**src/rtl/lu_seq_pkg.sv**
```systemverilog
// rtl/lu_seq_pkg.sv - op codes and FSM state encoding shared by lu_seq and cl_bit
package lu_seq_pkg;

  localparam logic [2:0] OP_AND   = 3'd0;
  localparam logic [2:0] OP_OR    = 3'd1;
  localparam logic [2:0] OP_XOR   = 3'd2;
  localparam logic [2:0] OP_NOTA  = 3'd3;
  localparam logic [2:0] OP_NAND  = 3'd4;
  localparam logic [2:0] OP_NOR   = 3'd5;
  localparam logic [2:0] OP_XNOR  = 3'd6;
  localparam logic [2:0] OP_PASSB = 3'd7;

  typedef enum logic [1:0] {
    ST_IDLE   = 2'd0,
    ST_BUSY   = 2'd1,
    ST_RESULT = 2'd2
  } state_t;

endpackage

```
**src/rtl/cl_bit.sv**
```systemverilog
// rtl/cl_bit.sv - 1-bit eight-way logic cell: shared gates feeding an 8:1 mux
module cl_bit
  import lu_seq_pkg::*;
(
  input  logic       a,
  input  logic       b,
  input  logic [2:0] op,
  output logic       out
);

  logic g_and;
  logic g_or;
  logic g_xor;

  assign g_and = a & b;
  assign g_or  = a | b;
  assign g_xor = a ^ b;

  always_comb begin
    out = 1'b0;
    case (op)
      OP_AND:   out = g_and;
      OP_OR:    out = g_or;
      OP_XOR:   out = g_xor;
      OP_NOTA:  out = ~a;
      OP_NAND:  out = ~g_and;
      OP_NOR:   out = ~g_or;
      OP_XNOR:  out = ~g_xor;
      OP_PASSB: out = b;
    endcase
  end

endmodule

```
**src/rtl/lu_seq.sv**
```systemverilog
// rtl/lu_seq.sv - W-bit logic unit with accumulator, parallel or bit-serial execution
module lu_seq
  import lu_seq_pkg::*;
#(
  parameter int W = 8
) (
  input  logic         clk,
  input  logic         rst_n,
  input  logic         in_valid,
  output logic         in_ready,
  input  logic [W-1:0] a,
  input  logic [W-1:0] b,
  input  logic [2:0]   op,
  input  logic         ser,
  input  logic         acc_sel,
  input  logic         acc_clr,
  output logic         out_valid,
  input  logic         out_ready,
  output logic [W-1:0] y,
  output logic         zero,
  output logic         parity
);

  localparam int CW = (W > 1) ? $clog2(W) : 1;

  state_t         state_q, state_d;
  logic [W-1:0]   a_q, a_d, b_q, b_d, res_q, res_d, acc_q, acc_d, y_q, y_d;
  logic [2:0]     op_q, op_d;
  logic [CW-1:0]  cnt_q, cnt_d;
  logic           in_ready_q, in_ready_d, out_valid_q, out_valid_d;
  logic           zero_q, zero_d, parity_q, parity_d;

  logic [W-1:0]   a_eff, par_y, fin;
  logic           xfer, load, a_bit, b_bit, ser_bit;

  assign xfer  = in_valid && in_ready_q;
  // A clear on the accept edge wins over the stored accumulator
  assign a_eff = acc_sel ? (acc_clr ? '0 : acc_q) : a;

  for (genvar i = 0; i < W; i++) begin : g_par
    cl_bit u_cell (.a(a_eff[i]), .b(b[i]), .op(op), .out(par_y[i]));
  end

  always_comb begin
    a_bit = 1'b0;
    b_bit = 1'b0;
    for (int i = 0; i < W; i++) begin
      if (cnt_q == CW'(i)) begin
        a_bit = a_q[i];
        b_bit = b_q[i];
      end
    end
  end

  cl_bit u_ser (.a(a_bit), .b(b_bit), .op(op_q), .out(ser_bit));

  always_comb begin
    state_d     = state_q;
    a_d         = a_q;
    b_d         = b_q;
    op_d        = op_q;
    cnt_d       = cnt_q;
    res_d       = res_q;
    acc_d       = acc_q;
    y_d         = y_q;
    zero_d      = zero_q;
    parity_d    = parity_q;
    out_valid_d = out_valid_q;
    fin         = '0;
    load        = 1'b0;
    case (state_q)
      ST_IDLE: begin
        if (acc_clr) acc_d = '0;
        if (xfer) begin
          a_d   = a_eff;
          b_d   = b;
          op_d  = op;
          cnt_d = '0;
          res_d = '0;
          if (ser) begin
            state_d = ST_BUSY;
          end else begin
            fin  = par_y;
            load = 1'b1;
          end
        end
      end
      ST_BUSY: begin
        for (int i = 0; i < W; i++) begin
          if (cnt_q == CW'(i)) res_d[i] = ser_bit;
        end
        if (cnt_q == CW'(W - 1)) begin
          cnt_d = '0;
          fin   = res_d;
          load  = 1'b1;
        end else begin
          cnt_d = cnt_q + CW'(1);
        end
      end
      ST_RESULT: begin
        if (out_ready) begin
          state_d     = ST_IDLE;
          out_valid_d = 1'b0;
        end
      end
      default: state_d = ST_IDLE;
    endcase
    if (load) begin
      state_d     = ST_RESULT;
      acc_d       = fin;
      y_d         = fin;
      zero_d      = (fin == '0);
      parity_d    = ^fin;
      out_valid_d = 1'b1;
    end
    in_ready_d = (state_d == ST_IDLE);
  end

  always_ff @(posedge clk or negedge rst_n) begin
    if (!rst_n) begin
      state_q     <= ST_IDLE;
      a_q         <= '0;
      b_q         <= '0;
      op_q        <= '0;
      cnt_q       <= '0;
      res_q       <= '0;
      acc_q       <= '0;
      y_q         <= '0;
      zero_q      <= 1'b0;
      parity_q    <= 1'b0;
      out_valid_q <= 1'b0;
      in_ready_q  <= 1'b0;
    end else begin
      state_q     <= state_d;
      a_q         <= a_d;
      b_q         <= b_d;
      op_q        <= op_d;
      cnt_q       <= cnt_d;
      res_q       <= res_d;
      acc_q       <= acc_d;
      y_q         <= y_d;
      zero_q      <= zero_d;
      parity_q    <= parity_d;
      out_valid_q <= out_valid_d;
      in_ready_q  <= in_ready_d;
    end
  end

  assign in_ready  = in_ready_q;
  assign out_valid = out_valid_q;
  assign y         = y_q;
  assign zero      = zero_q;
  assign parity    = parity_q;

endmodule
```
**config.mk**
```make
export PLATFORM = asap7
export DESIGN_NAME = lu_seq
export DESIGN_NICKNAME = d
export VERILOG_FILES = /design/src/rtl/lu_seq_pkg.sv /design/src/rtl/cl_bit.sv /design/src/rtl/lu_seq.sv
export SDC_FILE = /design/constraint.sdc
export NUM_CORES = 1
export LEC_CHECK = 0
export BUFFER_PORTS_ARGS = -buffer_cell BUFx2_ASAP7_75t_R
export CORE_MARGIN = 2
export CORE_UTILIZATION = 29
export CORNER = TC
export CTS_CLUSTER_SIZE = 40
export DETAILED_ROUTE_END_ITERATION = 16
export GPL_TIMING_DRIVEN = 0
export PLACE_DENSITY_LB_ADDON = 0.3
export SLEW_MARGIN = 5
export SYNTH_ARGS = -nofsm -noshare
export SYNTH_HDL_FRONTEND = slang
export SYNTH_SLANG_ARGS = --single-unit
```
**constraint.sdc**
```tcl
# times in ps, capacitances in fF
create_clock -name clk -period 943 [get_ports clk]
set_input_delay 47.15 -clock clk [delete_from_list [all_inputs] [get_ports clk]]
set_output_delay 47.15 -clock clk [all_outputs]
set_load 1 [all_outputs]
```
# After elaboration in Yosys (flattened, before gate mapping)
# Cells that the tools add are included.
# word_totals
reg_bits	52
latch_bits	0
ramBits	0
rom_bits	0
output_inout_bits	12
memories	0
# op_classes
n_addsub	1
n_mul	0
div	0
magnitude_cmp	0
n_eq_ne	24
n_shift	0
mux	58
bitwise	63
n_reduce_logical	15
# op_table
cell	n
one-hot mux 1 bit (8 select lines)	9
2-to-1 mux 8 bit	8
== test 3 bit (second input constant)	12
inverter 1 bit	36
one-hot mux 8 bit (2 select lines)	2
2-to-1 mux 1 bit	30
== test 3 x 2 -> 1 bit (second input constant)	6
bitwise AND 1 bit	9
== test 3 x 1 -> 1 bit (second input constant)	3
zero test 3 bit	3
bitwise OR 1 bit	9
XOR 1 bit	9
zero test 8 bit	1
2-to-1 mux 2 bit	4
nonzero test 2 bit	4
parity 8 bit	1
2-to-1 mux 3 bit	2
one-hot mux 2 bit (3 select lines)	1
one-hot mux 3 bit (2 select lines)	1
AND reduction 2 bit	3
zero test 2 bit	2
adder 3 x 1 -> 3 bit (second input constant)	1
== test 2 x 1 -> 1 bit (second input constant)	1
== test 2 bit (second input constant)	1
other kinds (3)	3

# Logic depth before layout (Yosys ltp)
# Gate-level depths: netlist of run 1.
# depth
word_depth	16
ltp_mapped	12
ltp_nobuf	11

# By module
# From an unflattened synthesis of run 1, not the netlist that was laid out.
# hier_totals
hier_cells	438
hier_area_um2	56.731
# modules_own_cells
mod	n_inst	cells_each	area_per_inst_um2	seq_area_each_um2
lu_seq	1	330	45.183	19.333
cl_bit	9	12	1.283	0.000

# Worst setup path before layout of run 1
# Ideal clock, no wire load.
# synth_path
path_type	register to register
start	reg cnt_q[0]
end	reg parity_q (netlist: parity)
setup_time_ps	8.7
arrival_ps	397.3
required_ps	934.3
setup_slack_ps	537.0
path_stages_with_launch	13
path_buffers	1
cell_sequence	DFFASRHQNx1 -> BUFx4f -> OR3x1 -> NOR2x1 -> OR3x1 -> AOI211x1 -> NOR2x1 -> AO21x1 -> AO32x1 -> AO221x2 -> AO21x2 -> OR3x1 -> AO32x1
# synth_via
elab_chain_len	16
# synth_rtl
item	line_no	rtl
start, declared	lu_seq.sv:29	logic [CW-1:0] cnt_q, cnt_d;
start signal, assigned	lu_seq.sv:138	cnt_q <= cnt_d;
zero test 3 bit	lu_seq.sv:48, lu_seq.sv:90	
2-to-1 mux 1 bit (8 in a row)	lu_seq.sv:48	if (cnt_q == CW'(i)) begin
XOR 1 bit, or another cell as far along	cl_bit.sv:17	assign g_xor = a ^ b;
inverter 1 bit (on tied branches)	cl_bit.sv:28, cl_bit.sv:26, cl_bit.sv:27	
one-hot mux 1 bit (8 select lines)	cl_bit.sv:21	case (op)
2-to-1 mux 1 bit	lu_seq.sv:90	if (cnt_q == CW'(i)) res_d[i] = ser_bit;
2-to-1 mux 8 bit	lu_seq.sv:92	if (cnt_q == CW'(W - 1)) begin
one-hot mux 8 bit (2 select lines)	lu_seq.sv:71	case (state_q)
parity 8 bit	lu_seq.sv:113	parity_d = ^fin;
end signal, assigned	lu_seq.sv:143	parity_q <= parity_d;
end, declared	lu_seq.sv:31	logic zero_q, zero_d, parity_q, parity_d;
# Parallel ways exist; a longest one is shown, timed or not.
# A chain may end at the register's enable or synchronous reset.

# Worst setup path in the final report of run 1
# layout_path
start	reg state_q[1]
end	reg parity_q (netlist: parity)
# layout_via
elab_chain_len	3
# layout_rtl
item	line_no	rtl
start, declared	lu_seq.sv:26	state_t state_q, state_d;
start signal, assigned	lu_seq.sv:134	state_q <= state_d;
== test 2 x 1 -> 1 bit or zero test 2 bit (tied branches)	lu_seq.sv:71	
one-hot mux 8 bit (2 select lines)	lu_seq.sv:71	
parity 8 bit	lu_seq.sv:113	
# Parallel ways exist; a longest one is shown, timed or not.

==> results of run 1 <==
## layout make-up
type | instances | area share (%)
plain buffers | 22 | 3.17
clock buffers | 6 | 0.918
clock inverters | 2 | 0.229
inverters | 51 | 3.69
multi-input cells | 292 | 49.6
flip-flops and latches | 51 | 30.4
well taps | 100 | 4.59
tie cells | 51 | 3.51
repair buffers | 34 | 3.90
## worst max path at each step
stage	from	end	slack, ps	cells past startpoint
4_1_cts	cnt_q[0]$_DFFE_PN0P_	zero$_DFFE_PN0P_	499	12
3_3_place_gp	state_q[1]$_DFF_PN0_	parity$_DFFE_PN0P_	502	12
2_1_floorplan	cnt_q[0]$_DFFE_PN0P_	parity$_DFFE_PN0P_	537	12
5_1_grt	cnt_q[0]$_DFFE_PN0P_	zero$_DFFE_PN0P_	484	12
3_5_place_dp	state_q[1]$_DFF_PN0_	parity$_DFFE_PN0P_	501	12
6_report	state_q[1]$_DFF_PN0_	parity$_DFFE_PN0P_	495	12
## synth_stat cells (9+ instances only)
library cell | count | area (um^2)
DFFASRHQNx1 | 51 | 19.3
AO21x1 | 45 | 3.94
INVx1 | 43 | 1.88
OR3x1 | 31 | 2.71
NAND2x1 | 25 | 2.19
OA21x2 | 22 | 2.25
NOR2x1 | 21 | 1.84
OAI21x1 | 20 | 2.33
AND2x2 | 17 | 1.49
AO32x1 | 15 | 1.75
AND3x1 | 12 | 1.05
AOI21x1 | 12 | 1.40
BUFx2 | 12 | 0.875
OA211x2 | 9 | 1.05
## critical path, cell delays in order, from the launching register on
cell	delay [ps]
DFFASRHQNx1	82
INVx2	28
OR4x1	25
BUFx6f	25
NOR2x2	26
AND2x4	32
AO32x1	36
AOI21x1	34
XNOR2x2	47
XNOR2x1	25
OA21x2	23
OR3x1	28
AO32x1	30
## through the flow
stage | worst slack (ps) | total power (W) | cells | hold WS, ps
6_report | 495 | 0.000353 | 609 | 8.96
5_1_grt | 484 | 0.000367 | 609 | 7.44
4_1_cts | 499 | 0.000354 | 609 | 8.07
3_5_place_dp | 501 | 0.000322 | 601 | 56.9
3_3_place_gp | 502 | 0.000319 | 601 | 57.1
2_1_floorplan | 537 | 0.000287 | 467 | 26.0
## cells in the final DEF (no fill, tap or decap), types with 3 or more instances in the layout
master	instances
BUFx2	47
AND3x1	12
INVx2	8
BUFx4	5
AND2x2	17
AND4x1	4
AOI211x1	6
AOI21x1	12
TIEHIx1	51
AND2x4	3
OA211x2	9
AO32x1	15
OA21x2	22
OAI22x1	3
BUFx6f	4
AO221x1	3
AOI221x1	5
NAND2x1	25
NOR3x1	3
NOR2x1	21
XNOR2x2	5
DFFASRHQNx1	51
OR3x1	31
AO31x2	3
MAJx2	5
INVx1	43
OAI21x1	20
BUFx3	5
OR4x1	4
AO21x1	45
## power by group through the flow
stage	combinational (W)	clock [W]	sequential [W]
after floorplan	0.000162	0	0.000126
after global placement	0.000190	0	0.000130
after detailed placement	0.000192	0	0.000130
after CTS	0.000193	0.0000336	0.000128
after global routing	0.000202	0.0000352	0.000130
final	0.000192	0.0000327	0.000128
## flip-flops by register name (all words and copies together) (netlist names)
signal     flops
zero           1
res_q          7
state_q        2
y              8
out_valid      1
a_q            8
parity         1
in_ready       1
acc_q          8
cnt_q          3
op_q           3
b_q            8
## kinds of logic after synthesis
| kind of cell | Yosys count | share of synthesized area [%] |
|---|---|---|
| AO/OA/AOI/OAI | 151 | 31.9 |
| XOR/XNOR | 6 | 1.77 |
| adder cells (fa/ha/maj) | 5 | 1.19 |
| buffers and inverters | 73 | 7.89 |
| flip-flops | 51 | 35.0 |
| other | 1 | 0.0792 |
| AND/OR/NAND/NOR | 130 | 22.2 |
## metal layers
layer | track usage (%) | wire [um]
M3 | 10.1 | 660
M5 | 1.43 | 36
M6 | 0 | 0
M7 | 0 | 0
M2 | 12.3 | 576
M4 | 1.17 | 102
==> reports/results.tsv, run 1 <==
metric	value	unit
status	complete, no violations	
antenna_cells_inserted	0	
hpwl	1080	um
r2r_cells	12	
drt_iter0_markers	113	
end_kind	register	
antenna_left	0	
grt_pass1_wl	2100	um
cts_tree	done	
switching_share	42.1	%
period_share	47.6	%
nFillCells	913	
dpl-instance-area	62.8	um^2
first_global_vias	3869	
r2r-end	parity$_DFFE_PN0P_	
numPortBuffers	34	
drive_above_1_share	28.9	%
die_area	317	um^2
grt_use_total	5.13	%
internal_power	0.000204	W
crit_path_start_kind	register	
ir_drop	1320	uV
leakagePower	42.7	nW
routed_wl	1380	um
register_area	19.3	um^2
first_pass_iters	4	
synthFlopType	DFFASRHQNx1	
p_per_area	5550	nW/um^2
syn_area	55.2	um^2
hold_end	state_q[1]$_DFF_PN0_	
switchingPower	0.000149	W
numClockSinks	51	
num-nets-final	534	
ctsHoldBuffers	0	
synthArstFlopShare	100	%
io_pins	38	
r2r_start	state_q[1]$_DFF_PN0_	
syn_area_per_cell	0.132	um^2
share_comb_of_total_power	54.5	%
p_clk_share	9.3	%
wl_per_cell	2.26	um
slew_headroom	21.8	%
crit_type	reg2reg	
synth_warnings	1	
vias	4334	
cp_max_fo	10	
fin_setup_tns	0	ps
tightest_slew	250	ps
hold_violations	0	
synthCells	417	
gp_congestion	0.552	
synth_seq_area_share	35.0	%
setup_viol	0	
seqPwrFrac	36.3	%
start_util	29.8	%
maxCapViolations	0	
r2r_slack	495	ps
whs_path_depth	3	
fin_skew	4.93	ps
fp.dieW	17.8	um
fin_area	63.5	um^2
design.core.area	185	um^2
cts_setup_buffers	0	
utilization	34.3	%
cp.arrival	508	ps
clock_latency	60	ps
rsz0062_at_grt	no	
post-route-drc-count	0	
cts_root_buf	BUFx4	
cts_buffer_depth	2	
hp-start	out_ready	
area_delta_synth_final	15.0	%
ctsResizeCount	0	
overflow	0	
multi_input_area	31.5	um^2
yosysUniqueCellTypes	42	
htreeDepth	2	
rows	50	
ys_seq_elements	51	
die_h	17.8	um
period_needed	448	ps
path_clk_slew	31	ps
crit_required	1003	ps
min_path_type	in2reg	
grt_max_degree	52	
via_per_inst	7.12	
cts_made_buffers	5	
slew_violations	0	
fmax	2230	MHz
(Power assumes the default switching activity.)
==> inputs of run 2 (changes only) <==
- clock period: 943 -> 455 ps (I/O delays scaled with it)
==> run 2 against run 1 <==
Clock power is 110% higher. Core utilization rose by 0.46 points. Count of clock-buffer cells in the layout unchanged. Cell area is 1.3% higher. Sequential power increased by 110%. Clock skew decreased by 0.83 ps. Critical path depth stayed put. First-iteration DRC count fell by 4.4%. Register-to-register slack lost 480 ps. Combinational power increased by 110%. Global-route usage barely moved. Worst hold slack worse by 7.6 ps. Largest cell class unchanged. Highest routed layer unchanged.
==> reports/results.tsv, run 2 (same netlist as run 1, synthesis figures left out) <==
metric	value	unit	change
setup_viol	0		unchanged
clock_latency	59	ps	was 60 ps
cts_root_buf	BUFx4		unchanged
area_delta_synth_final	16.6	%	was 15.0%
slew_headroom	21.6	%	was 21.8%
period_share	96.8	%	was 47.6%
p_per_area	11400	nW/um^2	was 5550 nW/um^2
utilization	34.8	%	was 34.3%
wl_per_cell	2.23	um	was 2.26 um
critPathLaunch	state_q[1]$_DFF_PN0_		unchanged
die_area	317	um^2	unchanged
fin_area	64.4	um^2	was 63.5 um^2
drt-m2-wl	576	um	unchanged
status	complete, no violations		unchanged
dpl_worst_slack	13.3	ps	was 501 ps
ir_drop	2720	uV	was 1320 uV
maxCapViolations	0		unchanged
antenna_cells_inserted	0		unchanged
fin_cells	620		was 609
crit_top_cell	AO32x1		unchanged
fin_skew	4.10	ps	was 4.93 ps
rows	50		unchanged
grt_use_total	5.14	%	was 5.13%
hold_violations	0		unchanged
first_pass_iters	4		unchanged
die_h	17.8	um	unchanged
slew_violations	0		unchanged
fin_setup_tns	0	ps	unchanged
start_util	29.8	%	unchanged
cts_tree	done		unchanged
antenna_left	0		unchanged
crit_path_start_kind	register		unchanged
overflow	0		unchanged
end_kind	register		unchanged
numClockSinks	51		unchanged
critPathSlowestCell	DFFASRHQNx1		unchanged
htreeDepth	2		unchanged
fp.dieW	17.8	um	unchanged
path_clk_slew	30	ps	was 31 ps
dpl-instance-area	62.8	um^2	unchanged
nFillCells	917		was 913
cp.arrival	499	ps	was 508 ps
vias	4394		was 4334
placedCellCount	601		unchanged
r2r_cells	12		unchanged
num-nets-final	545		was 534
r2r_slack	15	ps	was 495 ps
post-route-drc-count	0		unchanged
rsz0062_at_grt	no		unchanged
min_path_type	in2async		was in2reg
cp_max_fo	10		unchanged
worst_setup_path_endpoint	parity$_DFFE_PN0P_		unchanged
io_pins	38		unchanged
drt_iter0_markers	108		was 113
cts_made_buffers	5		unchanged
leakagePower	43.6	nW	was 42.7 nW
cts_buffer_depth	2		unchanged
drive_above_1_share	30.4	%	was 28.9%
gp_congestion	0.552		unchanged
crit_chain	INVx2, OR4x1, BUFx6f, NOR2x2, AND2x4, AO32x1, AOI21x1, XNOR2x2, XNOR2x1, OA21x2, OR3x1, AO32x1		unchanged
design.core.area	185	um^2	unchanged
r2r_start	state_q[1]$_DFF_PN0_		unchanged
grt_max_degree	52		unchanged
crit_type	reg2reg		unchanged
slowest_delay	77	ps	was 82 ps
routed_wl	1390	um	was 1380 um
hpwl	1080	um	unchanged
crit_required	514	ps	was 1003 ps
numPortBuffers	34		unchanged
wl_m3	675	um	was 660 um
layout_common_cells	BUFx2 (55), DFFASRHQNx1 (51), TIEHIx1 (51)		was DFFASRHQNx1 (51), TIEHIx1 (51), BUFx2 (47)
first_global_vias	3915		was 3869
period_needed	440	ps	was 448 ps
tightest_slew	251	ps	was 250 ps
final_common_cell	BUFx2		
grt_pass1_wl	2110	um	was 2100 um
wl_m4	97	um	was 102 um
fmax	2270	MHz	was 2230 MHz
r2r-end	parity$_DFFE_PN0P_		unchanged
via_per_inst	7.09		was 7.12
final.setup.worst_slack	14.7	ps	was 495 ps
[run 2: changes by cell type in the layout (fill, tap and decap cells not counted), sizes merged]
cell / change
BUF: +11
[run 2: power by group]
group	switching (W)	total [W]	internal [W]
Combinational	0.000214	0.000405	0.000191
Sequential	0.0000512	0.000264	0.000212
Clock	0.0000434	0.0000675	0.0000241
Total	0.000309	0.000736	0.000428
[run 2: stage by stage]
stage | hold slack [ps] | total power [W]
after floorplan | 1.59 | 0.000595
after global placement | 53.7 | 0.000662
after detailed placement | 53.7 | 0.000667
after CTS | 0.214 | 0.000735
after global routing | 1.58 | 0.000768
final | 1.40 | 0.000736
[run 2: what timing repair did]
action | 4_1_cts | 5_1_grt
resized for setup | 0 | 0
hold buffers | 7 | 1
setup endpoints to repair | 0 | 2
hold endpoints to repair | 8 | 1
setup buffers | 0 | 3
[run 2: layout make-up]
type	count	area, um^2	area share (%)
Multi-Input combinational cell	292	31.5	48.9
Tap cell	100	2.92	4.53
Inverter	51	2.35	3.65
Tie cell	51	2.23	3.46
Buffer	22	2.01	3.12
Clock inverter	2	0.146	0.226
Clock buffer	6	0.583	0.906
Sequential cell	51	19.3	30.0
Timing Repair Buffer	45	3.32	5.16
[run 2: critical path: cells and delay by family, from the launching register on]
| family | cells | cell delay (ps) |
|---|---|---|
| flops | 1 | 77 |
| compound gates | 4 | 123 |
| simple gates | 4 | 110 |
| buf+inv | 2 | 50 |
| xor+xnor | 2 | 71 |
[run 2: layer usage]
layer | vias to the layer above | GRT usage, % | share of wire, %
M7 | - | 0 | 0
M6 | 0 | 0 | 0
M5 | 0 | 1.41 | 2.6
M4 | 28 | 1.06 | 7.0
M3 | 245 | 10.2 | 49
M2 | 2488 | 12.3 | 42
M1 | 1633 | - | -
[run 2: worst min path at each step]
stage                      endpoint  slack (ps)  cells after the start
6_report         b_q[5]$_DFFE_PN0P_           1                      1
5_1_grt          b_q[6]$_DFFE_PN0P_           2                      1
4_1_cts        state_q[1]$_DFF_PN0_         0.2                      4
3_5_place_dp   state_q[1]$_DFF_PN0_          54                      3
3_3_place_gp   state_q[1]$_DFF_PN0_          54                      3
2_1_floorplan    a_q[0]$_DFFE_PN0P_           2                      0
==> inputs of run 3 (changes only) <==
- CORE_UTILIZATION: 29 -> 36
- PLACE_DENSITY_LB_ADDON: 0.3 -> 0.08
==> run 3 against run 2 <==
The flow now finishes with violations (hold timing). Power barely moved. First-iteration DRC count rose by 27%. Cell area shrank 0.43%. Combinational power about the same.
==> reports/results.tsv, run 3 (same netlist as run 1, synthesis figures left out) <==
metric	value	unit	change
switchingPower	0.000312	W	was 0.000309 W
hold_violations	4		was 0
slew_violations	0		unchanged
p_per_area	11500	nW/um^2	was 11400 nW/um^2
vias	4344		was 4394
register_area	19.3	um^2	unchanged
seqPwrFrac	35.9	%	was 35.8%
cts_made_buffers	5		unchanged
grt_pass1_wl	2120	um	was 2110 um
tightest_slew	250	ps	was 251 ps
first_global_vias	3833		was 3915
rsz0062_at_grt	yes		was no
period_needed	443	ps	was 440 ps
path_clk_slew	32	ps	was 30 ps
via_per_inst	7.12		was 7.09
fp.dieW	16.4	um	was 17.8 um
die_h	16.4	um	was 17.8 um
maxCapViolations	0		unchanged
design.core.area	150	um^2	was 185 um^2
drive_above_1_share	30.4	%	unchanged
cts_buffer_depth	2		unchanged
fin_skew	6.23	ps	was 4.10 ps
gp_congestion	0.595		was 0.552
final_common_cell	BUFx2		unchanged
post-route-drc-count	0		unchanged
min_path_type	in2async		unchanged
final.setup.worst_slack	12.4	ps	was 14.7 ps
fin_setup_tns	0	ps	unchanged
grt_use_total	6.27	%	was 5.14%
dpl_worst_slack	11.7	ps	was 13.3 ps
crit_path_start_kind	register		unchanged
crit_required	515	ps	was 514 ps
leakagePower	43.8	nW	was 43.6 nW
violations	hold timing		
io_pins	38		unchanged
utilization	42.9	%	was 34.8%
numPortBuffers	34		unchanged
start_util	36.9	%	was 29.8%
end_kind	register		unchanged
nFillCells	818		was 917
numClockSinks	51		unchanged
p_total	0.000737	W	was 0.000736 W
wl_per_cell	2.27	um	was 2.23 um
internal_power	0.000424	W	was 0.000428 W
die_area	269	um^2	was 317 um^2
crit_type	reg2reg		unchanged
drt_iter0_markers	137		was 108
cts_root_buf	BUFx4		unchanged
setup_viol	0		unchanged
cts_tree	done		unchanged
layout_common_cells	BUFx2 (55), DFFASRHQNx1 (51), TIEHIx1 (51)		unchanged
grt_max_degree	52		unchanged
ir_drop	2910	uV	was 2720 uV
clock_latency	63	ps	was 59 ps
slew_headroom	22.0	%	was 21.6%
first_pass_iters	4		unchanged
multi_input_area	31.5	um^2	unchanged
status	finished with violations		was complete, no violations
share_comb_of_total_power	55.0	%	about the same
overflow	0		unchanged
area_delta_synth_final	16.1	%	was 16.6%
holdWs	-2.48	ps	was 1.40 ps
hpwl	1090	um	was 1080 um
htreeDepth	2		unchanged
rows	45		was 50
antenna_cells_inserted	0		unchanged
p_clk_share	9.1	%	was 9.2%
period_share	97.3	%	was 96.8%
antenna_left	0		unchanged
switching_share	42.4	%	was 41.9%
routed_wl	1380	um	was 1390 um
fmax	2260	MHz	was 2270 MHz
cp.arrival	503	ps	was 499 ps
num-nets-final	546		was 545
cp_max_fo	10		unchanged
==> run 3: cell count changes in the layout (fill, tap and decap cells not counted) <==
cell / previous run / this run
INVx4: 0 / 1
INVx3: 2 / 1
==> run 3: worst max-delay path, stage by stage, from the launching register on <==
cell	delay [ps]
DFFASRHQNx1	83
INVx2	27
OR4x1	24
BUFx6f	24
NOR2x2	26
AND2x4	30
AO32x1	36
AOI21x1	35
XNOR2x2	45
XNOR2x1	25
OA21x2	23
OR3x1	28
AO32x1	29
==> run 3: layout make-up <==
class	instances	area share (%)
Clock inverter	2	0.250
Clock buffer	5	0.796
Sequential cell	51	30.2
Multi-Input combinational cell	292	49.1
Tap cell	90	4.09
Timing Repair Buffer	46	5.30
Tie cell	51	3.48
Buffer	22	3.14
Inverter	51	3.66
==> run 3: repair_timing <==
action	CTS	global route
endpoints found under the hold margin	8	1
hold buffers	8	1
setup endpoints to repair	0	2
resized for setup	0	0
setup buffers	0	3
==> run 3: final timing paths <==
path | startpoint | endpoint | slack (ps) | cells past startpoint
hold reg to reg | y[5]$_DFFE_PN0P_ | y[5]$_DFFE_PN0P_ | 55 | 1
min in group clk | b[7] | b_q[7]$_DFFE_PN0P_ | 3 | 3
max in group asynchronous | rst_n | op_q[2]$_DFFE_PN0P_ | 396 | 1
hold / removal | rst_n | y[7]$_DFFE_PN0P_ | -2 | 1
setup reg to reg | state_q[1]$_DFF_PN0_ | parity$_DFFE_PN0P_ | 12 | 12
setup / recovery | state_q[1]$_DFF_PN0_ | parity$_DFFE_PN0P_ | 12 | 12
==> run 3: power by group through the flow <==
stage	clock network (W)	registers [W]	logic [W]
floorplan	0	0.000260	0.000335
global placement	0	0.000269	0.000397
detailed placement	0	0.000270	0.000400
CTS	0.0000691	0.000265	0.000402
global route	0.0000724	0.000268	0.000426
finish	0.0000673	0.000264	0.000405
==> run 3: through the flow <==
stage          cell area, um^2  cells
3_3_place_gp              62.5    591
4_1_cts                   63.8    606
6_report                  64.1    610
3_5_place_dp              62.5    591
2_1_floorplan             57.4    467
5_1_grt                   64.1    610
==> run 3: routing by layer <==
metal  wire length (um)  vias to the layer above  global-route usage [%]
M1                    -                     1634                       -
M2                  601                     2488                    15.2
M3                  662                      193                    12.2
M4                   82                       29                    1.49
M5                   38                        0                    1.52
M6                    0                        0                       0
M7                    0                        -                       0
